--- config.mk ---
export PLATFORM = asap7
export DESIGN_NAME = fir_sum_pipe_flat
export DESIGN_NICKNAME = d
export VERILOG_FILES = /design/src/rtl/fir_sum_pipe_pkg.sv /design/src/rtl/fir_sum_pipe_if.sv /design/src/rtl/fir_round_sat.sv /design/src/rtl/fir_sum_pipe.sv /design/src/flat_wrapper.sv
export SDC_FILE = /design/constraint.sdc
export NUM_CORES = 1
export LEC_CHECK = 0
export ABC_AREA = 1
export CORE_MARGIN = 0.75
export CORE_UTILIZATION = 65
export CORNER = TC
export DETAILED_ROUTE_END_ITERATION = 8
export DONT_BUFFER_PORTS = 1
export HOLD_SLACK_MARGIN = 8.0
export PLACE_DENSITY_LB_ADDON = 0.25
export SETUP_SLACK_MARGIN = 10.0
export SKIP_LAST_GASP = 1
export SLEW_MARGIN = 20
export SYNTH_ARGS = -nofsm -noshare
export SYNTH_HDL_FRONTEND = slang
export SYNTH_SLANG_ARGS = --single-unit
--- constraint.sdc ---
# times in ps, capacitances in fF
create_clock -name clk -period 660 [get_ports clk]
set_clock_uncertainty 15 [all_clocks]
set_input_delay 198 -clock clk [delete_from_list [all_inputs] [get_ports clk]]
set_output_delay 198 -clock clk [all_outputs]
set_load 3 [all_outputs]
--- src/rtl/fir_sum_pipe_pkg.sv ---
// Shared FIR definitions: tap count, default widths, adder-tree growth, round/scale/saturate.
// Latency: n/a (types and pure functions only).
// Backpressure: n/a.
package fir_sum_pipe_pkg;

  localparam int NTAPS      = 4;
  localparam int FIR_PROD_W = 16;

  // Width of an exact sum of ntaps unsigned prod_w-bit values.
  function automatic int sum_w(input int prod_w, input int ntaps);
    return prod_w + $clog2(ntaps);
  endfunction

  // Optional round half-up, then right shift. 64-bit working width is wide enough
  // that the rounding increment can never overflow for any realistic sum width.
  function automatic logic [63:0] round_shift(input logic [63:0] s, input int shift,
                                              input bit rnd);
    logic [63:0] r;
    r = s;
    if (rnd && shift > 0) r = s + (64'd1 << (shift - 1));
    return r >> shift;
  endfunction

  // Largest value representable on an out_w-bit unsigned output.
  function automatic logic [63:0] sat_max(input int out_w);
    return (64'd1 << out_w) - 64'd1;
  endfunction

endpackage

--- src/rtl/fir_sum_pipe_if.sv ---
// Product-set input and filtered-sample output bundle of the FIR summing pipeline.
// Latency: n/a (wiring only).
// Backpressure: in_ready / out_ready valid-ready pairs.
interface fir_sum_pipe_if #(
  parameter int PROD_W = 16,
  parameter int OUT_W  = 16
);
  logic              in_valid;
  logic              in_ready;
  logic [PROD_W-1:0] p0;
  logic [PROD_W-1:0] p1;
  logic [PROD_W-1:0] p2;
  logic [PROD_W-1:0] p3;
  logic              out_valid;
  logic              out_ready;
  logic [OUT_W-1:0]  out_data;
  logic              sat;
  logic              sat_clr;

  modport master (
    output in_valid, p0, p1, p2, p3, out_ready, sat_clr,
    input  in_ready, out_valid, out_data, sat
  );

  modport slave (
    input  in_valid, p0, p1, p2, p3, out_ready, sat_clr,
    output in_ready, out_valid, out_data, sat
  );
endinterface

--- src/rtl/fir_round_sat.sv ---
// Rounds, scales and saturates a full-precision adder-tree sum to the output width.
// Latency: combinational.
// Backpressure: none (pure function of the input).
module fir_round_sat
  import fir_sum_pipe_pkg::*;
#(
  parameter int SUM_W = 18,
  parameter int OUT_W = 16,
  parameter int SHIFT = 2,
  parameter int ROUND = 1
) (
  input  logic [SUM_W-1:0] sum,
  output logic [OUT_W-1:0] res,
  output logic             sat
);

  logic [63:0] q;

  // Scale then clamp to the largest output code; sat flags the clamp.
  always_comb begin
    q   = round_shift(64'(sum), SHIFT, ROUND != 0);
    sat = (q > sat_max(OUT_W));
    res = sat ? OUT_W'(sat_max(OUT_W)) : q[OUT_W-1:0];
  end

endmodule

--- src/rtl/fir_sum_pipe.sv ---
// Sums four tap products in a two-level adder tree, then rounds/scales/saturates.
// Latency: 3 cycles accepted input to out_valid; throughput 1 per cycle.
// Backpressure: one global enable freezes all stages while out_valid && !out_ready.
module fir_sum_pipe
  import fir_sum_pipe_pkg::*;
#(
  parameter int PROD_W = FIR_PROD_W,
  parameter int OUT_W  = 16,
  parameter int SHIFT  = 2,
  parameter int ROUND  = 1
) (
  input  logic           clk,
  input  logic           rst_n,
  fir_sum_pipe_if.slave  bus
);

  localparam int SUM_W = sum_w(PROD_W, NTAPS);

  logic              en;
  logic              v1;
  logic              v2;
  logic [PROD_W:0]   s1a;
  logic [PROD_W:0]   s1b;
  logic [SUM_W-1:0]  s2;
  logic [OUT_W-1:0]  rs_dat;
  logic              rs_sat;

  // A stage may advance whenever the output slot is empty or being drained.
  assign en           = !bus.out_valid || bus.out_ready;
  assign bus.in_ready = en;

  fir_round_sat #(
    .SUM_W (SUM_W),
    .OUT_W (OUT_W),
    .SHIFT (SHIFT),
    .ROUND (ROUND)
  ) u_round_sat (
    .sum (s2),
    .res (rs_dat),
    .sat (rs_sat)
  );

  // Valid bits track occupancy; bubbles travel as v=0.
  always_ff @(posedge clk or negedge rst_n) begin
    if (!rst_n) begin
      v1            <= 1'b0;
      v2            <= 1'b0;
      bus.out_valid <= 1'b0;
    end else if (en) begin
      v1            <= bus.in_valid;
      v2            <= v1;
      bus.out_valid <= v2;
    end
  end

  // Adder-tree data needs no reset: it is qualified by the valid bits.
  always_ff @(posedge clk) begin
    if (en) begin
      s1a <= (PROD_W+1)'(bus.p0) + (PROD_W+1)'(bus.p1);
      s1b <= (PROD_W+1)'(bus.p2) + (PROD_W+1)'(bus.p3);
      s2  <= SUM_W'(s1a) + SUM_W'(s1b);
    end
  end

  // Output register is reset so the port reads zero after an abort.
  always_ff @(posedge clk or negedge rst_n) begin
    if (!rst_n) begin
      bus.out_data <= '0;
    end else if (en) begin
      bus.out_data <= rs_dat;
    end
  end

  // Sticky saturation flag; a new saturating load beats a same-cycle clear.
  always_ff @(posedge clk or negedge rst_n) begin
    if (!rst_n) begin
      bus.sat <= 1'b0;
    end else if (en && v2 && rs_sat) begin
      bus.sat <= 1'b1;
    end else if (bus.sat_clr) begin
      bus.sat <= 1'b0;
    end
  end

endmodule

--- src/flat_wrapper.sv ---
// flat-port wrapper written by rule: the top's interface ports become plain ports
module fir_sum_pipe_flat import fir_sum_pipe_pkg::*;
#(
  parameter int PROD_W = FIR_PROD_W,
  parameter int OUT_W  = 16,
  parameter int SHIFT  = 2,
  parameter int ROUND  = 1
)
  (clk, rst_n, bus_in_valid, bus_p0, bus_p1, bus_p2, bus_p3, bus_out_ready, bus_sat_clr, bus_in_ready, bus_out_valid, bus_out_data, bus_sat);
  fir_sum_pipe_if #(.PROD_W(PROD_W), .OUT_W(OUT_W)) bus_i ();
  input  logic clk;
  input  logic rst_n;
  input wire logic [$bits(bus_i.in_valid)-1:0] bus_in_valid;
  input wire logic [$bits(bus_i.p0)-1:0] bus_p0;
  input wire logic [$bits(bus_i.p1)-1:0] bus_p1;
  input wire logic [$bits(bus_i.p2)-1:0] bus_p2;
  input wire logic [$bits(bus_i.p3)-1:0] bus_p3;
  input wire logic [$bits(bus_i.out_ready)-1:0] bus_out_ready;
  input wire logic [$bits(bus_i.sat_clr)-1:0] bus_sat_clr;
  output wire logic [$bits(bus_i.in_ready)-1:0] bus_in_ready;
  output wire logic [$bits(bus_i.out_valid)-1:0] bus_out_valid;
  output wire logic [$bits(bus_i.out_data)-1:0] bus_out_data;
  output wire logic [$bits(bus_i.sat)-1:0] bus_sat;
  assign bus_i.in_valid = bus_in_valid;
  assign bus_i.p0 = bus_p0;
  assign bus_i.p1 = bus_p1;
  assign bus_i.p2 = bus_p2;
  assign bus_i.p3 = bus_p3;
  assign bus_i.out_ready = bus_out_ready;
  assign bus_i.sat_clr = bus_sat_clr;
  assign bus_in_ready = bus_i.in_ready;
  assign bus_out_valid = bus_i.out_valid;
  assign bus_out_data = bus_i.out_data;
  assign bus_sat = bus_i.sat;
  fir_sum_pipe #(.PROD_W(PROD_W), .OUT_W(OUT_W), .SHIFT(SHIFT), .ROUND(ROUND)) u_core (.clk(clk), .rst_n(rst_n), .bus(bus_i));
endmodule
==> results.cfg <==
[layout]
area_delta_synth_final_pct = 4.24
nets = 848
drive_gt1_share_pct = 27.1
design_area_sq_um = 95.3
diodes = 0
finalNonFillerCells = 867

[global_routing]
grt_first_pass_wirelength_mm = 2.44
m3_usage_pct = 23.0
grt.total_usage_pct = 10.3
grt-busiest-layer = M3
grt_util_m2_pct = 20.8
grt_use_m4_pct = 3.49
grt_pass1_vias = 5815
grt_max_degree = 65
grt_overflow = 0

[route]
m4WireLength_um = 107
vias = 5787
vias_per_cell = 6.67
wirelength_m2_um = 516
drc_errors = 0
first_pass_iters = 4
wl_m3_um = 749
drtAntennaViolNets = 0
routed_wl_mm = 1.41
wl_per_cell_um = 1.63
drtIter0Drc = 86

[placement]
place_area_sq_um = 93.5
dp_hpwl_mm = 1.23
globalplace.congestion = 0.542
place_ws_ps = 168
dp.cells = 851
port_buffers = 0

[die]
start_util_pct = 66.6
die_w_um = 13.4
ios = 88
die_area_sq_um = 178
chipHeight_um = 13.4
rows = 43
core_area_sq_um = 137

[critical_path]
crit_path_max_fanout = 25
crit_cells = 2
timing.critical_path.buf_inv = 1
slowest_stage = INVx2
r2r_cells = 6
regToRegSetupSlack_ps = 270
path_class = in2out
max_stage_delay_ps = 65
crit_path_start = bus_out_ready
required_ps = 447
worst_setup_path_start_kind = input pin
cp_top_family = buffers and inverters
cp_cell_sequence = NOR2x1, INVx2
worst_setup_path_end_kind = output pin
worstPathArrival_ps = 278
crit_end = bus_in_ready
rr_startpoint = u_core.bus.out_valid
timing.rr.end = u_core.s1b[16]

[clock_network]
insertion_delay_ps = 63
htreeDepth = 3
postCtsHoldBufs = 0
path_clk_slew_ps = 22
cts_buffers = 9
clkSinkCount = 71
cts_root_buf = BUFx4
cts_tree = done
cts_setup_buffers = 0
cts_max_path_buffers = 2
ctsResizeCount = 0

[run_status]
status = completed

[sta]
layout_setup_ws_ps = 169
tightest_slew_ps = 230
rsz0062_at_grt = no
maxSlewViolCount = 0
setup_tns_ps = 0
period_share_pct = 74.4
setup_viol = 0
post-route-min-period_ps = 491
clock.fmax_mhz = 2040
finalHoldViolCount = 0
relSlewSlack_pct = 28.2

[synth]
ys_async_sr_fraction_pct = 28.2
syn_avg_cell_area_sq_um = 0.120
synth_top_area_share_pct = 16.3
synth_area_leaders = DFFHQNx1 (16%), XOR2x2 (13%), NAND2x1 (9.1%)
yosys_warnings = 1
synth_seq_cells = 71
synth_top_cells_by_count = INVx1 (106), NAND2x1 (95), XOR2x2 (74)
syn_inst = 760
synth_area_sq_um = 91.4
synth_cell_types = 37
synth-seq-area-share_pct = 24.6
synthFlopType = DFFHQNx1
synth_most_common_cell = INVx1
synth_largest_area_cell = DFFHQNx1

[power_and_ir_drop]
vdd_drop_max_mv = 3.07
power.density_nw_per_um2 = 9050
p_leak_uw = 0.0680

[hold_path]
min_path_cells = 1
hold_class = reg2reg
min_from = u_core.s1b[0]

[flow_run]
cap_violations = 0
-- placed cells by master (no fill, tap or decap), types with 14 or more instances in the layout --
master / Yosys / routed
NOR2x1: 64 / 64
NAND2x1: 95 / 95
TIEHIx1: 1 / 20
DFFASRHQNx1: 20 / 20
INVx1: 106 / 105
AND2x2: 55 / 55
OA21x2: 14 / 14
DFFHQNx1: 51 / 51
OAI21x1: 67 / 67
OR3x1: 14 / 14
XOR2x2: 74 / 74
AOI21x1: 55 / 55
AO21x1: 44 / 44
-- state kept, by name (all words and copies together), names as in the netlist --
register	flops
u_core.bus.out_valid	1
u_core.s2	17
u_core.v1	1
u_core.bus.sat	1
u_core.s1a	17
u_core.s1b	17
u_core.v2	1
u_core.bus.out_data	16
-- how the worst min path moves through the flow --
stage                     to  slack [ps]
3_5_place_dp   u_core.s1a[0]          41
4_1_cts        u_core.s1a[0]          40
3_3_place_gp   u_core.s1b[0]          40
2_1_floorplan  u_core.s1a[0]          37
5_1_grt        u_core.s1b[0]          42
6_report       u_core.s1b[0]          40
-- layer usage --
metal / vias to the layer above / share of wire [%]
M7: - / 0
M6: 0 / 0
M1: 2422 / -
M4: 43 / 7.6
M3: 232 / 53
M2: 3090 / 37
M5: 0 / 2.6
-- power by group --
| group | leakage, uW | internal (uW) | switching, uW |
|---|---|---|---|
| sequential | 0.0153 | 223 | 58.0 |
| clock | 0.00211 | 41.2 | 45.0 |
| combinational | 0.0507 | 225 | 271 |
-- metrics by stage --
| stage | power [uW] | utilization, % | hold WS, ps |
|---|---|---|---|
| detailed placement | 783 | 68.1 | 40.5 |
| global placement | 774 | 68.1 | 39.5 |
| CTS | 866 | 69.4 | 40.5 |
| global route | 898 | 69.4 | 42.4 |
| finish | 862 | 69.4 | 40.4 |
| floorplan | 746 | - | 37.1 |
-- final cells by class --
| cell class | count | area [sq um] |
|---|---|---|
| multi-input cells | 565 | 62.8 |
| fillers | 727 | 42.0 |
| flip-flops and latches | 71 | 22.5 |
| inverters | 107 | 4.75 |
| well taps | 86 | 2.51 |
| clock buffers | 12 | 1.40 |
| tie cells | 20 | 0.875 |
| clock inverters | 4 | 0.321 |
| repair buffers | 2 | 0.175 |
-- kinds of logic (layout without fill, tap and decap cells) --
family,count (synthesis),count (layout),synth area share (%)
XOR/XNOR,88,88,15.5
flip-flops,71,71,24.6
other,1,20,0.0479
AND/OR/NAND/NOR,263,263,26.4
buffers and inverters,123,125,6.68
adder cells (fa/ha/maj),10,10,1.68
AO/OA/AOI/OAI,204,204,25.1
(Power assumes the default switching activity.)
